$ cat config.mk
export PLATFORM = asap7
export DESIGN_NAME = pulse_scheduler
export DESIGN_NICKNAME = d
export VERILOG_FILES = /design/src/rtl/pulse_sched_pkg.sv /design/src/rtl/rr_arbiter.sv /design/src/rtl/pulse_scheduler.sv
export SDC_FILE = /design/constraint.sdc
export NUM_CORES = 1
export LEC_CHECK = 0
export BUFFER_PORTS_ARGS = -buffer_cell BUFx3_ASAP7_75t_R
export CORE_UTILIZATION = 40
export CORNER = TC
export CTS_BUF_LIST = BUFx4_ASAP7_75t_R BUFx8_ASAP7_75t_R BUFx16f_ASAP7_75t_R
export DETAILED_ROUTE_END_ITERATION = 10
export GPL_ROUTABILITY_DRIVEN = 0
export PLACE_DENSITY_LB_ADDON = 0.3
export REMOVE_ABC_BUFFERS = 1
export SLEW_MARGIN = 25
export SYNTH_ARGS = -nofsm -noshare
export SYNTH_HDL_FRONTEND = slang
export SYNTH_SLANG_ARGS = --single-unit
$ cat constraint.sdc
# times in ps, capacitances in fF
create_clock -name CLK -period 273 [get_ports CLK]
set_input_delay 0 -clock CLK [delete_from_list [all_inputs] [get_ports CLK]]
set_output_delay 0 -clock CLK [all_outputs]
set_load 1 [all_outputs]
$ cat src/rtl/pulse_sched_pkg.sv
// Shared types and elaboration helpers for the pulse scheduler.
// Holds the controller state encoding and the phase-counter width check.
package pulse_sched_pkg;

    typedef enum logic [1:0] {
        IDLE,
        ACTIVE,
        COOLDOWN
    } state_e;

    // True when a counter of cnt_w bits can represent the longer of the two phases.
    function automatic bit cnt_w_fits(int cnt_w, int act_cyc, int off_cyc);
        int max_v;
        max_v = (act_cyc > off_cyc) ? act_cyc : off_cyc;
        return max_v < (1 << cnt_w);
    endfunction

endpackage

$ cat src/rtl/rr_arbiter.sv
// Combinational round-robin arbiter. The search starts just above i_last_grant,
// ascends and wraps; requests whose i_mask bit is set are ignored.
module rr_arbiter
    import pulse_sched_pkg::*;
#(
    parameter int N_REQ = 4,
    localparam int LG_W = $clog2(N_REQ)
) (
    input  logic [N_REQ-1:0] i_req,
    input  logic [N_REQ-1:0] i_mask,
    input  logic [LG_W-1:0]  i_last_grant,
    input  logic             i_enable,
    output logic [N_REQ-1:0] o_winner
);

    logic [N_REQ-1:0] w_eligible;
    logic [LG_W:0]    w_shift;
    logic [N_REQ-1:0] w_rot;
    logic [N_REQ-1:0] w_rot_win;
    logic [N_REQ-1:0] w_win;

    assign w_eligible = i_req & ~i_mask;
    assign w_shift    = {1'b0, i_last_grant} + {{LG_W{1'b0}}, 1'b1};

    // Rotate so bit 0 is the highest-priority index, take the lowest set bit,
    // then rotate the one-hot result back into requester order.
    assign w_rot     = N_REQ'({w_eligible, w_eligible} >> w_shift);
    assign w_rot_win = w_rot & (~w_rot + N_REQ'(1));
    assign w_win     = N_REQ'(({w_rot_win, w_rot_win} << w_shift) >> N_REQ);

    assign o_winner = i_enable ? w_win : '0;

endmodule

$ cat src/rtl/pulse_scheduler.sv
// Shares one pulse engine among N_REQ requesters: each grant runs ACT_CYC
// active cycles then OFF_CYC cooldown cycles, with round-robin hand-over.
module pulse_scheduler
    import pulse_sched_pkg::*;
#(
    parameter int N_REQ   = 4,
    parameter int ACT_CYC = 3,
    parameter int OFF_CYC = 2,
    parameter int CNT_W   = 4
) (
    input  logic             CLK,
    input  logic             RST,
    input  logic [N_REQ-1:0] REQ,
    output logic [N_REQ-1:0] GNT,
    output logic             Y_OUT,
    output logic             BUSY,
    output logic             DONE
);

    localparam int LG_W = $clog2(N_REQ);

    generate
        if (!cnt_w_fits(CNT_W, ACT_CYC, OFF_CYC)) begin : g_cnt_w_check
            $error("pulse_scheduler: CNT_W too narrow for ACT_CYC/OFF_CYC");
        end
    endgenerate

    state_e           r_state, w_state_nxt;
    logic [CNT_W-1:0] r_cnt, w_cnt_nxt;
    logic [N_REQ-1:0] r_gnt, w_gnt_nxt;
    logic [LG_W-1:0]  r_last, w_last_nxt;
    logic [N_REQ-1:0] w_winner;
    logic [N_REQ-1:0] w_mask;
    logic [LG_W-1:0]  w_win_idx;
    logic             w_act_last;
    logic             w_cool_last;
    logic             w_arb_en;

    assign w_act_last  = (r_state == ACTIVE)   && (r_cnt == CNT_W'(ACT_CYC - 1));
    assign w_cool_last = (r_state == COOLDOWN) && (r_cnt == CNT_W'(OFF_CYC - 1));

    // Hand-over on the final cooldown edge excludes the current owner, so a
    // lone requester sees one IDLE cycle before it can win again.
    assign w_arb_en = (r_state == IDLE) || w_cool_last;
    assign w_mask   = (r_state == COOLDOWN) ? r_gnt : '0;

    rr_arbiter #(
        .N_REQ (N_REQ)
    ) u_arbiter (
        .i_req        (REQ),
        .i_mask       (w_mask),
        .i_last_grant (r_last),
        .i_enable     (w_arb_en),
        .o_winner     (w_winner)
    );

    always_comb begin
        w_win_idx = '0;
        for (int i = 0; i < N_REQ; i++) begin
            if (w_winner[i]) w_win_idx = LG_W'(i);
        end
    end

    always_comb begin
        // NOTE: every output of this block gets a default first; a path that
        // leaves one unassigned would infer a latch.
        w_state_nxt = r_state;
        w_cnt_nxt   = r_cnt;
        w_gnt_nxt   = r_gnt;
        w_last_nxt  = r_last;
        case (r_state)
            IDLE: begin
                if (|w_winner) begin
                    w_state_nxt = ACTIVE;
                    w_cnt_nxt   = '0;
                    w_gnt_nxt   = w_winner;
                    w_last_nxt  = w_win_idx;
                end
            end
            ACTIVE: begin
                if (w_act_last) begin
                    w_state_nxt = COOLDOWN;
                    w_cnt_nxt   = '0;
                end else begin
                    w_cnt_nxt = r_cnt + CNT_W'(1);
                end
            end
            COOLDOWN: begin
                if (w_cool_last) begin
                    w_cnt_nxt = '0;
                    if (|w_winner) begin
                        w_state_nxt = ACTIVE;
                        w_gnt_nxt   = w_winner;
                        w_last_nxt  = w_win_idx;
                    end else begin
                        w_state_nxt = IDLE;
                        w_gnt_nxt   = '0;
                    end
                end else begin
                    w_cnt_nxt = r_cnt + CNT_W'(1);
                end
            end
            default: begin
                w_state_nxt = IDLE;
                w_cnt_nxt   = '0;
                w_gnt_nxt   = '0;
            end
        endcase
    end

    always_ff @(posedge CLK) begin
        // NOTE: state registers use non-blocking assignments so every flop
        // samples the pre-edge values regardless of statement order.
        if (RST) begin
            r_state <= IDLE;
            r_cnt   <= '0;
            r_gnt   <= '0;
            r_last  <= LG_W'(N_REQ - 1);
        end else begin
            r_state <= w_state_nxt;
            r_cnt   <= w_cnt_nxt;
            r_gnt   <= w_gnt_nxt;
            r_last  <= w_last_nxt;
        end
    end

    assign GNT   = r_gnt;
    assign Y_OUT = (r_state == ACTIVE);
    assign BUSY  = (r_state != IDLE);
    assign DONE  = w_cool_last;

endmodule

$ cat asap7_excerpts/config.mk
# From asap7/config.mk (excerpt)
# The design's config.mk overrides what is set with ?=.
export DONT_USE_CELLS          = *x1p*_ASAP7* *xp*_ASAP7*
export DONT_USE_CELLS          += SDF* ICG*
export IO_PLACER_H             ?= M4
export IO_PLACER_V             ?= M5
export MIN_ROUTING_LAYER       ?= M2
export MIN_CLK_ROUTING_LAYER   ?= M4
export MAX_ROUTING_LAYER       ?= M7
$ cat asap7_excerpts/tech.lef
# From asap7/lef/asap7_tech_1x_201209.lef (excerpt)
LAYER M1
  TYPE ROUTING ;
  DIRECTION VERTICAL ;
  PITCH 0.036 ;
  WIDTH 0.018 ;
END M1
LAYER M2
  TYPE ROUTING ;
  DIRECTION HORIZONTAL ;
  WIDTH 0.018 ;
  PITCH 0.045 0.036 ;
END M2
LAYER M3
  TYPE ROUTING ;
  DIRECTION VERTICAL ;
  PITCH 0.036 ;
  WIDTH 0.018 ;
END M3
LAYER M4
  TYPE ROUTING ;
  DIRECTION HORIZONTAL ;
  PITCH 0.048 ;
  WIDTH 0.024 ;
END M4
LAYER M5
  TYPE ROUTING ;
  DIRECTION VERTICAL ;
  PITCH 0.048 ;
  WIDTH 0.024 ;
END M5
LAYER M6
  TYPE ROUTING ;
  DIRECTION HORIZONTAL ;
  PITCH 0.064 ;
  WIDTH 0.032 ;
END M6
LAYER M7
  TYPE ROUTING ;
  DIRECTION VERTICAL ;
  PITCH 0.064 ;
  WIDTH 0.032 ;
  TYPE ROUTING ;
  DIRECTION VERTICAL ;
END M7
# From asap7/lef/asap7sc7p5t_28_R_1x_220121a.lef (excerpt)
SITE asap7sc7p5t
  CLASS CORE ;
  SIZE 0.054 BY 0.270 ;
END asap7sc7p5t
$ cat asap7_excerpts/setRC.tcl
# From asap7/setRC.tcl (excerpt)
# Resistance in kohm and capacitance in fF, per um of wire. Final timing uses extracted values instead.
set_layer_rc -layer M2 -resistance 4.62311E-02 -capacitance 1.84542E-01
set_layer_rc -layer M3 -resistance 3.63251E-02 -capacitance 1.53955E-01
set_layer_rc -layer M4 -resistance 2.03083E-02 -capacitance 1.89434E-01
set_layer_rc -layer M5 -resistance 1.93005E-02 -capacitance 1.71593E-01
set_layer_rc -layer M6 -resistance 1.18619E-02 -capacitance 1.76146E-01
set_layer_rc -layer M7 -resistance 1.25311E-02 -capacitance 1.47030E-01
set_wire_rc -signal -resistance 3.23151E-02 -capacitance 1.73323E-01
set_wire_rc -clock -resistance 5.13971E-02 -capacitance 1.44549E-01
$ cat asap7_excerpts/cells.lib
/* Excerpt of the cell library that the flow read, with its values unchanged. Cells: for some kinds
   of gate, the type with the most instances after synthesis of run 1. Some cells of the worst setup
   path after synthesis of run 1 are included. Delay tables are given for some arcs of that path,
   cut to the rows and columns near its slews and loads. Where several tables fit an arc's edges,
   the slowest sets its delay; tables that set no delay on this path are left out. All files have
   the units and conditions of the first. Other cells, attributes and tables are omitted. */
/* asap7/lib/NLDM/asap7sc7p5t_INVBUF_RVT_TT_nldm_220122.lib.gz */
library (asap7sc7p5t_INVBUF_RVT_TT_nldm_211120) {
  delay_model : table_lookup;
  capacitive_load_unit (1,ff);
  leakage_power_unit : "1pW";
  time_unit : "1ps";
  voltage_unit : "1V";
  nom_temperature : 25;
  nom_voltage : 0.7;
  operating_conditions (PVT_0P7V_25C) {
    process : 1;
    temperature : 25;
    voltage : 0.7;
  }
  lu_table_template (delay_template_7x7_x1) {
    variable_1 : input_net_transition;
    variable_2 : total_output_net_capacitance;
  }
  cell (BUFx12f_ASAP7_75t_R) {
    area : 0.26244;
    pin (Y) {
      direction : output;
      function : "A";
      timing () {
        related_pin : "A";
        timing_sense : positive_unate;
        timing_type : combinational;
        cell_rise (delay_template_7x7_x1) {
          index_1 ("10, 20, 40, 80");
          index_2 ("5.76, 11.52, 23.04");
          values ( \
            "16.961, 19.547, 24.0485", \
            "20.194, 22.7676, 27.2723", \
            "25.062, 27.7024, 32.2982", \
            "31.7529, 34.5034, 39.1339" \
          );
        }
      }
    }
    pin (A) {
      direction : input;
      capacitance : 2.34288;
      rise_capacitance : 2.34288;
      fall_capacitance : 2.34141;
    }
  }
  cell (INVx1_ASAP7_75t_R) {
    area : 0.04374;
    leakage_power () {
      value : 51.1588;
    }
    pin (Y) {
      direction : output;
      function : "!A";
    }
    pin (A) {
      direction : input;
      capacitance : 0.619928;
      rise_capacitance : 0.619928;
      fall_capacitance : 0.619647;
    }
  }
  cell (INVx8_ASAP7_75t_R) {
    area : 0.1458;
    pin (Y) {
      direction : output;
      function : "!A";
      timing () {
        related_pin : "A";
        timing_sense : negative_unate;
        timing_type : combinational;
        cell_fall (delay_template_7x7_x1) {
          index_1 ("10, 20");
          index_2 ("5.76, 11.52");
          values ( \
            "7.63751, 10.2272", \
            "9.94705, 13.3265" \
          );
        }
      }
    }
    pin (A) {
      direction : input;
      capacitance : 4.61057;
      rise_capacitance : 4.61057;
      fall_capacitance : 4.60787;
    }
  }
}
/* asap7/lib/NLDM/asap7sc7p5t_OA_RVT_TT_nldm_211120.lib.gz */
library (asap7sc7p5t_OA_RVT_TT_nldm_211120) {
  lu_table_template (delay_template_7x7_x1) {
    variable_1 : input_net_transition;
    variable_2 : total_output_net_capacitance;
  }
  cell (OA211x2_ASAP7_75t_R) {
    area : 0.11664;
    pin (Y) {
      direction : output;
      function : "(A1 * B * C) + (A2 * B * C)";
      timing () {
        related_pin : "B";
        timing_sense : positive_unate;
        timing_type : combinational;
        when : "(A1 * A2 * C)";
        cell_fall (delay_template_7x7_x1) {
          index_1 ("5, 10, 20");
          index_2 ("1.44, 2.88");
          values ( \
            "35.09, 39.0991", \
            "36.8354, 40.8781", \
            "40.1358, 44.159" \
          );
        }
      }
    }
    pin (A1) {
      direction : input;
      capacitance : 0.488092;
      rise_capacitance : 0.483123;
      fall_capacitance : 0.488092;
    }
    pin (A2) {
      direction : input;
      capacitance : 0.516908;
      rise_capacitance : 0.516651;
      fall_capacitance : 0.516908;
    }
    pin (B) {
      direction : input;
      capacitance : 0.393812;
      rise_capacitance : 0.393812;
      fall_capacitance : 0.387549;
    }
    pin (C) {
      direction : input;
      capacitance : 0.404454;
      rise_capacitance : 0.404454;
      fall_capacitance : 0.395856;
    }
  }
}
/* asap7/lib/NLDM/asap7sc7p5t_SEQ_RVT_TT_nldm_220123.lib */
library (asap7sc7p5t_SEQ_RVT_TT_nldm_220123) {
  lu_table_template (delay_template_7x7) {
    variable_1 : input_net_transition;
    variable_2 : total_output_net_capacitance;
  }
  cell (DFFHQNx1_ASAP7_75t_R) {
    area : 0.2916;
    leakage_power () {
      value : 229.737;
    }
    pin (QN) {
      direction : output;
      function : "IQN";
      timing () {
        related_pin : "CLK";
        timing_sense : non_unate;
        timing_type : rising_edge;
        cell_rise (delay_template_7x7) {
          index_1 ("5, 10");
          index_2 ("1.44, 2.88, 5.76");
          values ( \
            "51.7585, 59.6949, 73.0025", \
            "53.4897, 61.4278, 74.7336" \
          );
        }
      }
    }
    pin (CLK) {
      direction : input;
      capacitance : 0.474736;
      rise_capacitance : 0.474467;
      fall_capacitance : 0.474736;
    }
    pin (D) {
      direction : input;
      capacitance : 0.558822;
      rise_capacitance : 0.558822;
      fall_capacitance : 0.555706;
    }
    ff (IQN,IQNN) {
      clocked_on : "CLK";
      next_state : "!D";
    }
  }
}
/* asap7/lib/NLDM/asap7sc7p5t_SIMPLE_RVT_TT_nldm_211120.lib.gz */
library (asap7sc7p5t_SIMPLE_RVT_TT_nldm_211120) {
  lu_table_template (delay_template_7x7_x1) {
    variable_1 : input_net_transition;
    variable_2 : total_output_net_capacitance;
  }
  cell (AND3x1_ASAP7_75t_R) {
    area : 0.08748;
    leakage_power () {
      value : 100.76;
    }
    pin (Y) {
      direction : output;
      function : "(A * B * C)";
    }
    pin (A) {
      direction : input;
      capacitance : 0.589755;
      rise_capacitance : 0.589102;
      fall_capacitance : 0.589755;
    }
    pin (B) {
      direction : input;
      capacitance : 0.553015;
      rise_capacitance : 0.553015;
      fall_capacitance : 0.541101;
    }
    pin (C) {
      direction : input;
      capacitance : 0.55229;
      rise_capacitance : 0.55229;
      fall_capacitance : 0.539277;
    }
  }
  cell (AND4x2_ASAP7_75t_R) {
    area : 0.11664;
    pin (Y) {
      direction : output;
      function : "(A * B * C * D)";
      timing () {
        related_pin : "D";
        timing_sense : positive_unate;
        timing_type : combinational;
        cell_rise (delay_template_7x7_x1) {
          index_1 ("10, 20, 40");
          index_2 ("2.88, 5.76");
          values ( \
            "41.5265, 49.1926", \
            "43.1163, 50.7862", \
            "45.8647, 53.5304" \
          );
        }
      }
    }
    pin (A) {
      direction : input;
      capacitance : 0.594102;
      rise_capacitance : 0.593134;
      fall_capacitance : 0.594102;
    }
    pin (B) {
      direction : input;
      capacitance : 0.551155;
      rise_capacitance : 0.551155;
      fall_capacitance : 0.540222;
    }
    pin (C) {
      direction : input;
      capacitance : 0.548683;
      rise_capacitance : 0.548683;
      fall_capacitance : 0.536434;
    }
    pin (D) {
      direction : input;
      capacitance : 0.565816;
      rise_capacitance : 0.565816;
      fall_capacitance : 0.553128;
    }
  }
}
Word level (Yosys, flattened, before mapping)
Index checks and enable logic that the tools add are counted.
- multiplexer cells: 21
- shift-type cells: 2
- reduce and logical (&&, ||, !) cells: 10
- equality and inequality tests: 7
- bitwise gates (word level): 5
- add/sub/neg operators: 3
- operators by type and width (operator ; count):
    4-bit two-way mux ; 8
    4-bit one-hot mux with 3 select lines ; 2
    2-bit two-way mux ; 7
    4-bit by 1-bit adder with 4-bit output, second input constant ; 2
    4-bit AND ; 2
    4-bit NOT ; 2
    8-bit by 3-bit left shift with 8-bit output ; 1
    8-bit by 3-bit >> shifter with 4-bit output ; 1
    2-bit one-hot mux with 3 select lines ; 1
    3-bit AND reduction ; 2
    4-bit by 1-bit == test with 1-bit output, second input constant ; 1
    4-bit by 2-bit == test with 1-bit output, second input constant ; 1
    2-bit by 1-bit != test with 1-bit output, second input constant ; 2
    2-bit one-hot mux with 2 select lines ; 1
    2-bit nonzero test ; 2
    4-bit OR reduction ; 1
    2-bit by 1-bit adder with 3-bit output, second input constant ; 1
    2-bit by 1-bit == test with 1-bit output, second input constant ; 1
    2-bit == test, second input constant ; 1
    1-bit logical AND ; 2
    2-bit zero test ; 1
    1-bit two-way mux ; 2
    2-bit != test, second input constant ; 1
    2-bit AND reduction ; 1
    other kinds (2) ; 2
- flip-flop bits (word level): 12
- input bits: 6

Longest topological paths before layout
Gate-level depths: netlist of run 1.
- word-level depth: 16
- mapped depth: 8

Modules after synthesis
Synthesis of run 1 repeated with hierarchy kept, for this count alone.
- cell total of the unflattened synthesis: 115
- area total of the unflattened synthesis: 13.603 um^2
- modules (own cells, without submodules) (module ; instances ; cells each ; area each (um^2) ; sequential area each (um^2)):
    pulse_scheduler ; 1 ; 82 ; 10.512 ; 3.499
    rr_arbiter ; 1 ; 33 ; 3.091 ; 0.000

Worst setup path after synthesis of run 1
OpenSTA, ideal clock, no wires.
- path kind: register -> register
- from: register r_state[0]
- to: register r_gnt[2] (netlist: GNT[2])
- arrival: 278.7 ps
- clock period less this slack: 298.8 ps
- data required time: 252.9 ps
- setup slack: -25.8 ps
- cell stages (with the launch flop): 9
- path through: DFFHQNx1 > BUFx12f > INVx8 > OA31x2 > AND2x2 > OA211x2 > NOR2x1 > AND4x2 > OA211x2
- cells in the longest elaborated chain, start to end: 14
- elaborated cells on any way between the ends: 23
- classes of those cells: add/sub: 1; eq/ne: 4; shift: 2; mux: 6; bitwise: 5; reduce/logical: 5
- ends and longest elaborated chain (what ; RTL line ; text):
    start: declaration ; pulse_scheduler.sv:28 ; state_e r_state, w_state_nxt;
    start signal: assignment ; pulse_scheduler.sv:120 ; r_state <= w_state_nxt;
    2-bit == test ; pulse_scheduler.sv:40, pulse_scheduler.sv:45, pulse_scheduler.sv:71 ;
    4-bit two-way mux ; pulse_scheduler.sv:45 ; assign w_mask = (r_state == COOLDOWN) ? r_gnt : '0;
    4-bit NOT ; rr_arbiter.sv:22 ; assign w_eligible = i_req & ~i_mask;
    4-bit AND ; rr_arbiter.sv:22 ;
    8-bit by 3-bit >> shifter with 4-bit output ; rr_arbiter.sv:27 ; assign w_rot = N_REQ'({w_eligible, w_eligible} >> w_shift);
    4-bit NOT ; rr_arbiter.sv:28 ; assign w_rot_win = w_rot & (~w_rot + N_REQ'(1));
    4-bit by 1-bit adder with 4-bit output ; rr_arbiter.sv:28 ;
    4-bit AND ; rr_arbiter.sv:28 ;
    8-bit by 3-bit left shift with 8-bit output ; rr_arbiter.sv:29 ; assign w_win = N_REQ'(({w_rot_win, w_rot_win} << w_shift) >> N_REQ);
    4-bit two-way mux ; rr_arbiter.sv:31 ; assign o_winner = i_enable ? w_win : '0;
    4-bit OR reduction ; pulse_scheduler.sv:73, pulse_scheduler.sv:91 ;
    4-bit two-way mux ; pulse_scheduler.sv:91 ; if (|w_winner) begin
    4-bit two-way mux ; pulse_scheduler.sv:89 ; if (w_cool_last) begin
    4-bit one-hot mux with 3 select lines ; pulse_scheduler.sv:71 ; case (r_state)
    end signal: assignment ; pulse_scheduler.sv:122 ; r_gnt <= w_gnt_nxt;
    end: declaration ; pulse_scheduler.sv:30 ; logic [N_REQ-1:0] r_gnt, w_gnt_nxt;
Several ways; a longest one is shown, not always the timed one. The select of a mux whose other input is x is not followed.
A chain may end at the register's enable or synchronous reset.

Worst setup path in the final report of run 1
- from: register r_state[0]
- to: register r_gnt[3] (netlist: GNT[3])
The elaborated chain is that of the path after synthesis.

The excerpt's cells in the synthesized netlist of run 1
- cells by type (cell type ; count ; area (um^2)):
    INVx1 ; 15 ; 0.656
    DFFHQNx1 ; 12 ; 3.499
    AND3x1 ; 8 ; 0.700
    OA211x2 ; 6 ; 0.700
    BUFx12f ; 1 ; 0.262
    INVx8 ; 1 ; 0.146
    AND4x2 ; 1 ; 0.117
    types not in the excerpt (23) ; 67 ; 7.932
    total ; 111 ; 14.011

Cell delays on the worst setup path before layout of run 1
OpenSTA, ideal clock, no wires.
- path kind: register -> register
- launch clock arrival: 0.0 ps
- arc by arc (cell type ; timing arc ; edges ; input slew (ps) ; fanout ; load capacitance (fF) ; cell delay (ps)):
    DFFHQNx1 ; CLK to QN ; rise to rise ; 0.0 ; 1 ; 2.34 ; 55.0
    BUFx12f ; A to Y ; rise to rise ; 32.6 ; 10 ; 12.18 ; 26.1
    INVx8 ; A to Y ; rise to fall ; 15.1 ; 7 ; 5.75 ; 8.8
    OA31x2 ; A3 to Y ; fall to fall ; 9.1 ; 6 ; 3.60 ; 29.7
    AND2x2 ; B to Y ; fall to fall ; 20.6 ; 2 ; 0.97 ; 23.5
    OA211x2 ; B to Y ; fall to fall ; 8.5 ; 2 ; 1.57 ; 36.7
    NOR2x1 ; B to Y ; fall to rise ; 16.0 ; 5 ; 3.87 ; 24.2
    AND4x2 ; D to Y ; rise to rise ; 38.1 ; 6 ; 2.89 ; 45.6
    OA211x2 ; A1 to Y ; rise to rise ; 23.6 ; 1 ; 0.56 ; 29.0
- arrival: 278.7 ps
- data required time: 252.9 ps
- setup slack: -25.8 ps

==> flow_summary_export.csv, run 1 <==
group,metric,value,unit
synth,synth-seq-area-share,0.250,
timing,whs,12.1,ps
finish,fin_area,19.1,sq um
power_and_ir_drop,p_total,0.444,mW
timing,setup_ws,-24.4,ps
grt,grt_overflow,0,
timing,hold_viol,0,
clocking,clk_pin_slew,16,ps
clocking,clock_latency,49,ps
setup_path,critical_path_class,"register to register",
placed_design,placed_cell_area,18.0,sq um
die,core_area,33.4,sq um
route,firstDrtPassIters,2,
timing,finClkSkew,2.13,ps
synth,ys_ff_latch,12,
setup_path,worstPathRequired,317,ps
clocking,cts_buffer_depth,2,
finish,finish.utilization,0.572,
clocking,cts_tree,"built",
run_status,status,"complete, but fails checks",
synth,syn_area_per_cell,0.126,sq um
clocking,cts_buffers,3,
finish,fillers,188,
power_and_ir_drop,vdd_drop_max,0.0135,V
grt,track_usage,0.0646,
die,fp.dieH,7.92,microns
die,rows,21,
synth,ys_types,30,
route,detail-route-antenna-nets,0,
timing,tightest_slew,77.8,ps
route,drt_drc_violations_left,0,
route,routed_wl,297,microns
power_and_ir_drop,power_leakage,17.9,nW
clocking,clock_sinks,12,
grt,grt_max_degree,13,
placed_design,io_buffers,12,
timing,fmax,3.36,GHz
setup_path,critPathCaptureType,"register",
timing,finalSetupViolations,11,
finish,diodes,0,
route,drt_iter0_drc,12,
finish,area_delta_synth_final,36.2,%
timing,setup_tns,-206,ps
die,die_width,7.92,microns
setup_path,cp.arrival,342,ps
min_path,hold_class,"primary input to register",
synth,syn_inst,111,
timing,period_needed,297,ps
synth,synth_area_leader_cell,"DFFHQNx1",
finish,drive_above_1_share,0.549,
timing,drv_slew,0,
synth,synth_commonest_cells,"INVx1, DFFHQNx1, AND3x1",
grt,grt_pass1_vias,1217,
synth,synth.most_common_cell,"INVx1",
power_and_ir_drop,powerDensity,23300,nW/um^2
synth,synthFlopType,"DFFHQNx1",
synth,synth_area_leaders,"DFFHQNx1, AO31x2, OA31x2",
die,start_util,0.420,
placed_design,place_hpwl,245,microns
die,io_pins,13,
setup_path,critPathMaxFanout,6,
synth,synth_area,14.0,sq um
timing,grt_setup_unrepaired,"yes",
finish,nNetsFinal,160,
route,wire_per_inst,1.52,microns
job,drv_cap,0,
die,die-area,62.7,sq um
timing,finalCritPeriodShare,1.09,
clocking,cts-root-buf,"BUFx4",
route,avgViaCountPerCell,6.03,
synth,ys_warn_count,1,
route,vias,1175,
synth,ys_async_sr_fraction,0,
synth,synth_top_area_frac,0.250,
grt,grt_first_pass_wirelength,505,microns
run_status,violations,"setup timing",
timing,relSlewSlack,0.757,
setup_path,startpoint_type,"register",
clocking,htree_levels,1,
## where the power goes
group | leakage, nW | internal (mW) | switching [mW]
registers | 2.67 | 0.0837 | 0.0157
clock network | 0.597 | 0.0319 | 0.0179
logic | 14.6 | 0.152 | 0.143
## final cells by class
class | count | area (sq um) | area share
Tap cell | 42 | 1.22 | 0.0642
Inverter | 17 | 0.860 | 0.0451
Sequential cell | 12 | 3.50 | 0.183
Multi-Input combinational cell | 77 | 9.13 | 0.478
Timing Repair Buffer | 43 | 3.89 | 0.204
Clock buffer | 4 | 0.481 | 0.0252
## critical path, stage by stage, from the launching register on
cell	delay, ps
DFFHQNx1	58
BUFx6f	23
INVx8	8
OA31x2	31
OR4x1	39
AND3x1	18
OR4x2	52
AND4x2	29
OA211x2	33
## sequential cells by signal, summed over array words and instances (netlist names)
name,cells
r_cnt,4
r_state,2
r_last,2
GNT,4
## worst paths after layout
check	from	to	slack (ps)	cells past startpoint
max reg2reg	r_state[0]	GNT[3]	-24	8
max	r_state[0]	GNT[3]	-24	8
min	RST	r_state[0]	12	5
min reg2reg	r_last[1]	r_last[1]	84	2
## metal layers
layer / vias up / GRT usage / routed length [microns]
M7: - / 0 / 0
M1: 481 / - / -
M4: 9 / 0.0200 / 22
M2: 635 / 0.127 / 105
M3: 50 / 0.149 / 161
M6: 0 / 0 / 0
M5: 0 / 0.0150 / 7
## logic make-up after synthesis
| logic type | Yosys count | share of synthesized area |
|---|---|---|
| compound gates | 37 | 0.377 |
| buf+inv | 22 | 0.104 |
| simple gates | 39 | 0.258 |
| xor+xnor | 1 | 0.0114 |
| flops | 12 | 0.250 |
## placed cells by master, fill, tap and decap left out, drive strengths merged, types with 2 or more instances in the layout
| cell type | n |
|---|---|
| OR3 | 4 |
| BUF | 47 |
| OA211 | 6 |
| AND2 | 7 |
| INV | 17 |
| NOR2 | 5 |
| OR4 | 2 |
| AND4 | 3 |
| AO21 | 5 |
| OA21 | 6 |
| AND3 | 8 |
| AO211 | 2 |
| AO32 | 3 |
| NAND2 | 7 |
| AO31 | 4 |
| OAI21 | 5 |
| OA31 | 4 |
| DFFHQN | 12 |
## what timing repair did
action | in CTS | in global routing
gates resized for setup | 2 | 0
hold endpoints to repair | 3 | 0
setup endpoints to repair | 11 | 11
pin swaps | 3 | 1
hold buffers | 3 | 0
setup buffers | 2 | 1
## metrics by stage
| step | std cells | worst slack, ps |
|---|---|---|
| 3_5_place_dp | 185 | -39.4 |
| 5_1_grt | 195 | -30.9 |
| 2_1_floorplan | 106 | -61.0 |
| 6_report | 195 | -24.4 |
| 4_1_cts | 194 | -23.9 |
| 3_3_place_gp | 185 | -37.7 |
No activity file was read; power rests on OpenSTA's default activity.
==> run 2, diff against run 1 <==
--- a/config.mk
+++ b/config.mk
@@ -7,9 +7,10 @@
 export LEC_CHECK = 0
 export BUFFER_PORTS_ARGS = -buffer_cell BUFx3_ASAP7_75t_R
-export CORE_UTILIZATION = 40
+export CORE_UTILIZATION = 50
 export CORNER = TC
 export CTS_BUF_LIST = BUFx4_ASAP7_75t_R BUFx8_ASAP7_75t_R BUFx16f_ASAP7_75t_R
 export DETAILED_ROUTE_END_ITERATION = 10
 export GPL_ROUTABILITY_DRIVEN = 0
+export HOLD_SLACK_MARGIN = 5.0
 export PLACE_DENSITY_LB_ADDON = 0.3
 export REMOVE_ABC_BUFFERS = 1
==> constraint.sdc (replaced) <==
# times in ps, capacitances in fF
create_clock -name CLK -period 273 [get_ports CLK]
set_input_delay 0 -clock CLK [delete_from_list [all_inputs] [get_ports CLK]]
set_output_delay 0 -clock CLK [all_outputs]
set_load 5 [all_outputs]
==> run 2 against run 1 <==
The run still ends with setup timing unresolved. Non-clock buffer count shrank 3. Sequential share of layout area grew 0.56 points. Sequential power down 1%. Final area is 3.0% lower. Worst hold slack better by 1.0 ps. Final cell count shrank 3.6%. Critical endpoint unchanged. Highest routed layer unchanged.
==> flow_summary_export.csv, run 2 (synthesis results as in run 1) <==
group,metric,value,unit
clocking,cts_tree,"built",
run_status,status,"complete, but fails checks",
timing,whs,13.1,ps
route,wire_per_inst,1.46,microns
die,core_area,26.9,sq um
clocking,cts-root-buf,"BUFx4",
run_status,violations,"setup timing",
timing,fmax,3.32,GHz
setup_path,cp_cell_sequence,"BUFx6f > INVx8 > OA31x2 > OR4x1 > AND3x1 > OR4x2 > AND4x2 > OA211x2",
clocking,post_cts_resize_count,0,
clocking,cts_buffers,3,
placed_design,dp_slack,-45.0,ps
placed_design,dp.cells,180,
finish,final_cell_mix,"BUFx3, INVx1, DFFHQNx1",
job,drv_cap,0,
finish,area_delta_synth_final,32.2,%
finish,multi_input_area,9.05,sq um
setup_path,worstPathRequired,317,ps
route,vias,1142,
setup_path,critPathMaxFanout,6,
timing,finClkSkew,2.01,ps
placed_design,placed_cell_area,17.7,sq um
timing,relSlewSlack,0.768,
setup_path,max_stage_delay,59,ps
finish,stdcell_count,188,
finish,diodes,0,
placed_design,io_buffers,12,
die,die-area,53.2,sq um
grt,grt_max_degree,13,
grt,track_usage,0.0708,
power_and_ir_drop,power_leakage,17.0,nW
die,die_width,7.29,microns
clocking,cts_buffer_depth,2,
route,firstDrtPassIters,2,
setup_path,startpoint_type,"register",
finish,drive_above_1_share,0.527,
min_path,hold_class,"primary input to register",
timing,grt_setup_unrepaired,"yes",
grt,grt_pass1_vias,1155,
clocking,clock_sinks,12,
grt,grt_first_pass_wirelength,471,microns
timing,drv_slew,0,
setup_path,critPathCaptureType,"register",
setup_path,critical_path_class,"register to register",
route,routed_wl,274,microns
route,detail-route-antenna-nets,0,
die,rows,19,
finish,fillers,149,
setup_path,path_delay_family,"simple AND/OR/NAND/NOR gates",
timing,finalSetupViolations,10,
timing,hold_viol,0,
timing,tightest_slew,74.2,ps
die,io_pins,13,
grt,grt_overflow,0,
power_and_ir_drop,powerDensity,24400,nW/um^2
route,avgViaCountPerCell,6.07,
die,start_util,0.521,
clocking,clock_latency,49,ps
finish,nNetsFinal,157,
placed_design,place_hpwl,234,microns
finish,layout.cells.most_common,"BUFx3",
finish,seq_area,3.50,sq um
timing,finalCritPeriodShare,1.10,
setup_path,worst_path_max_delay_cell,"DFFHQNx1",
timing,setup_ws,-28.3,ps
clocking,clk_pin_slew,17,ps
finish,fin_area,18.5,sq um
power_and_ir_drop,vdd_drop_max,0.0103,V
route,drt_iter0_drc,5,
die,fp.dieH,7.29,microns
setup_path,path_buf_inv,2,
timing,period_needed,301,ps
setup_path,cp.arrival,346,ps
clocking,htree_levels,1,
route,drt_drc_violations_left,0,
run 2: layout make-up:
cell class	count	share of cell area
clock buffer	4	0.0260
inverter	17	0.0465
multi-input combinational	77	0.489
sequential	12	0.189
tap	38	0.0598
timing repair buffer	40	0.190
run 2: per-layer routing:
| metal | wire [microns] | GRT usage | vias to the layer above |
|---|---|---|---|
| M1 | - | - | 475 |
| M2 | 106 | 0.153 | 610 |
| M3 | 137 | 0.149 | 45 |
| M4 | 22 | 0.0187 | 12 |
| M5 | 9 | 0.0224 | 0 |
| M6 | 0 | 0 | 0 |
| M7 | 0 | 0 | - |
run 2: worst reg2reg max path: stages (launching register included):
cell	delay (ps)
DFFHQNx1	59
BUFx6f	24
INVx8	8
OA31x2	31
OR4x1	39
AND3x1	18
OR4x2	54
AND4x2	31
OA211x2	33
run 2: where the power goes:
part	leakage (nW)	switching (mW)	internal, mW	total, mW
logic	13.8	0.159	0.146	0.305
registers	2.67	0.0145	0.0836	0.0981
clock network	0.597	0.0180	0.0319	0.0500
run 2: through the flow:
stage                     TNS [ps]  total power [mW]   util
final                         -241             0.453  0.689
after floorplan               -598             0.303      -
after CTS                     -226             0.453  0.689
after global routing          -301             0.467  0.689
after detailed placement      -425             0.398  0.658
after global placement        -359             0.395  0.658
run 2: worst paths after layout:
check	startpoint	slack [ps]	endpoint	cells after the start
worst max-delay path	r_state[0]	-28	GNT[3]	8
worst min-delay path	RST	13	r_state[0]	5
worst max register to register	r_state[0]	-28	GNT[3]	8
worst min register to register	r_last[1]	76	r_last[1]	2
run 2: what timing repair did:
| item | CTS | global route |
|---|---|---|
| setup buffers | 1 | 0 |
| pin swaps | 3 | 0 |
| hold endpoints to repair | 3 | 0 |
| hold buffers | 3 | 0 |
| setup endpoints to repair | 11 | 11 |
==> run 3, diff against run 2 <==
- CTS_BUF_LIST: BUFx4_ASAP7_75t_R BUFx8_ASAP7_75t_R BUFx16f_ASAP7_75t_R -> BUFx4_ASAP7_75t_R BUFx8_ASAP7_75t_R
- PLACE_DENSITY: default -> 0.74
- PLACE_DENSITY_LB_ADDON: 0.3 -> default
==> run 3 against run 2 <==
The run still ends with setup timing unresolved. Clock power about the same. Via count rose by 2.7%. Routed wire length grew 6.9%. First-iteration DRC count is 140% higher. Non-clock buffer count up 3. Count of clock-buffer cells in the layout did not move. Fmax fell by 0.44%. Highest routed layer unchanged. Sequential cell count unchanged. Sequential share of layout area is 0.33 points lower. Setup slack got worse by 1.3 ps. Critical path depth shrank 1.
==> flow_summary_export.csv, run 3 (synthesis results as in run 1) <==
group,metric,value,unit
setup_path,critical_path_class,"register to register",
route,avgViaCountPerCell,6.14,
grt,grt_overflow,0,
die,rows,19,
setup_path,cp_cell_sequence,"BUFx6f > AO31x2 > OR4x1 > AND3x1 > OR4x2 > AND4x2 > OA211x2",
finish,nNetsFinal,160,
timing,fmax,3.30,GHz
placed_design,place_hpwl,229,microns
setup_path,worst_path_max_delay_cell,"DFFHQNx2",
timing,finalSetupViolations,11,
route,wire_per_inst,1.53,microns
setup_path,max_stage_delay,77,ps
finish,layout.cells.most_common,"BUFx3",
route,routed_wl,293,microns
setup_path,path_buf_inv,1,
run_status,violations,"setup timing",
timing,tightest_slew,78.4,ps
grt,grt_pass1_vias,1120,
min_path,hold_depth,5,
finish,drive_above_1_share,0.556,
route,detail-route-antenna-nets,0,
clocking,cts_buffer_depth,2,
timing,drv_slew,0,
timing,finClkSkew,1.95,ps
timing,hold_viol,0,
clocking,htree_levels,1,
clocking,cts_buffers,3,
die,io_pins,13,
timing,setup_tns,-263,ps
setup_path,critPathCaptureType,"register",
setup_path,worstPathRequired,317,ps
clocking,clock_latency,49,ps
setup_path,critPathMaxFanout,6,
die,die-area,53.2,sq um
finish,finish.utilization,0.704,
power_and_ir_drop,power_leakage,17.7,nW
job,drv_cap,0,
timing,grt_setup_unrepaired,"yes",
timing,period_needed,303,ps
run_status,status,"complete, but fails checks",
grt,grt_first_pass_wirelength,479,microns
clocking,cts_tree,"built",
route,drt_drc_violations_left,0,
min_path,hold_path_end,"r_state[0]",
min_path,min_from,"RST",
setup_path,worst-path-stages,7,
route,vias,1173,
finish,final_cell_mix,"BUFx3, INVx1, DFFHQNx1",
timing,setup_ws,-29.7,ps
finish,area_delta_synth_final,35.1,%
timing,finalCritPeriodShare,1.11,
clocking,clk_pin_slew,17,ps
die,die_width,7.29,microns
setup_path,worstReg2RegEnd,"GNT[3]",
die,start_util,0.521,
grt,track_usage,0.0744,
grt,grt_max_degree,13,
placed_design,io_buffers,12,
setup_path,r2r_start,"r_state[0]",
finish,diodes,0,
power_and_ir_drop,vdd_drop_max,0.0115,V
route,firstDrtPassIters,2,
finish,fillers,134,
timing,whs,12.4,ps
timing,relSlewSlack,0.755,
die,core_area,26.9,sq um
setup_path,startpoint_type,"register",
die,fp.dieH,7.29,microns
setup_path,path_delay_family,"simple AND/OR/NAND/NOR gates",
route,drt_iter0_drc,12,
clocking,cts-root-buf,"BUFx4",
setup_path,regToRegSetupSlack,-30,ps
clocking,clock_sinks,12,
setup_path,rr_worst_depth,7,
power_and_ir_drop,powerDensity,24600,nW/um^2
min_path,hold_class,"primary input to register",
setup_path,cp.arrival,347,ps
## run 3: metrics by stage
step	power (mW)	setup WS, ps	instance area (sq um)	cells
floorplan	0.303	-61.0	13.4	106
global placement	0.393	-39.1	17.6	179
detailed placement	0.395	-42.1	17.6	179
CTS	0.465	-28.3	18.9	191
global route	0.481	-33.7	18.9	191
finish	0.466	-29.7	18.9	191
## run 3: what timing repair did
| item | in CTS | in global routing |
|---|---|---|
| hold buffers | 3 | 0 |
| setup buffers | 5 | 0 |
| pin swaps | 4 | 0 |
| resized for setup | 5 | 0 |
| endpoints found under the setup margin | 11 | 11 |
| cloned | 0 | 0 |
| hold endpoints to repair | 3 | 0 |
## run 3: worst max-delay path by stage
stage	endpoint	slack, ps	start
after floorplan	GNT[3]	-61	r_state[1]
after global placement	r_cnt[1]	-39	r_state[0]
after detailed placement	r_cnt[2]	-42	r_state[0]
after CTS	GNT[3]	-28	r_state[0]
after global routing	GNT[3]	-34	r_state[0]
final	GNT[3]	-30	r_state[0]
## run 3: power breakdown
group / switching [mW] / internal (mW)
sequential: 0.0202 / 0.0843
clock: 0.0181 / 0.0319
combinational: 0.157 / 0.154
## run 3: area by class of cell
type	count	area [sq um]	area share
multi-input cells	77	9.13	0.482
inverters	17	0.860	0.0455
well taps	38	1.11	0.0586
clock buffers	4	0.481	0.0254
flip-flops and latches	12	3.51	0.186
repair buffers	43	3.83	0.203
## run 3: worst register-to-register path, stage by stage, from the launching register on
cell,delay [ps]
DFFHQNx2,77
BUFx6f,30
AO31x2,26
OR4x1,34
AND3x1,18
OR4x2,53
AND4x2,29
OA211x2,33
## run 3: metal layers
layer | global-route usage | wire [microns] | vias up | share of wire
M1 | - | - | 481 | -
M2 | 0.145 | 104 | 622 | 0.35
M3 | 0.170 | 159 | 59 | 0.54
M4 | 0.0203 | 22 | 11 | 0.075
M5 | 0.0233 | 6 | 0 | 0.020
M6 | 0 | 0 | 0 | 0
M7 | 0 | 0 | - | 0
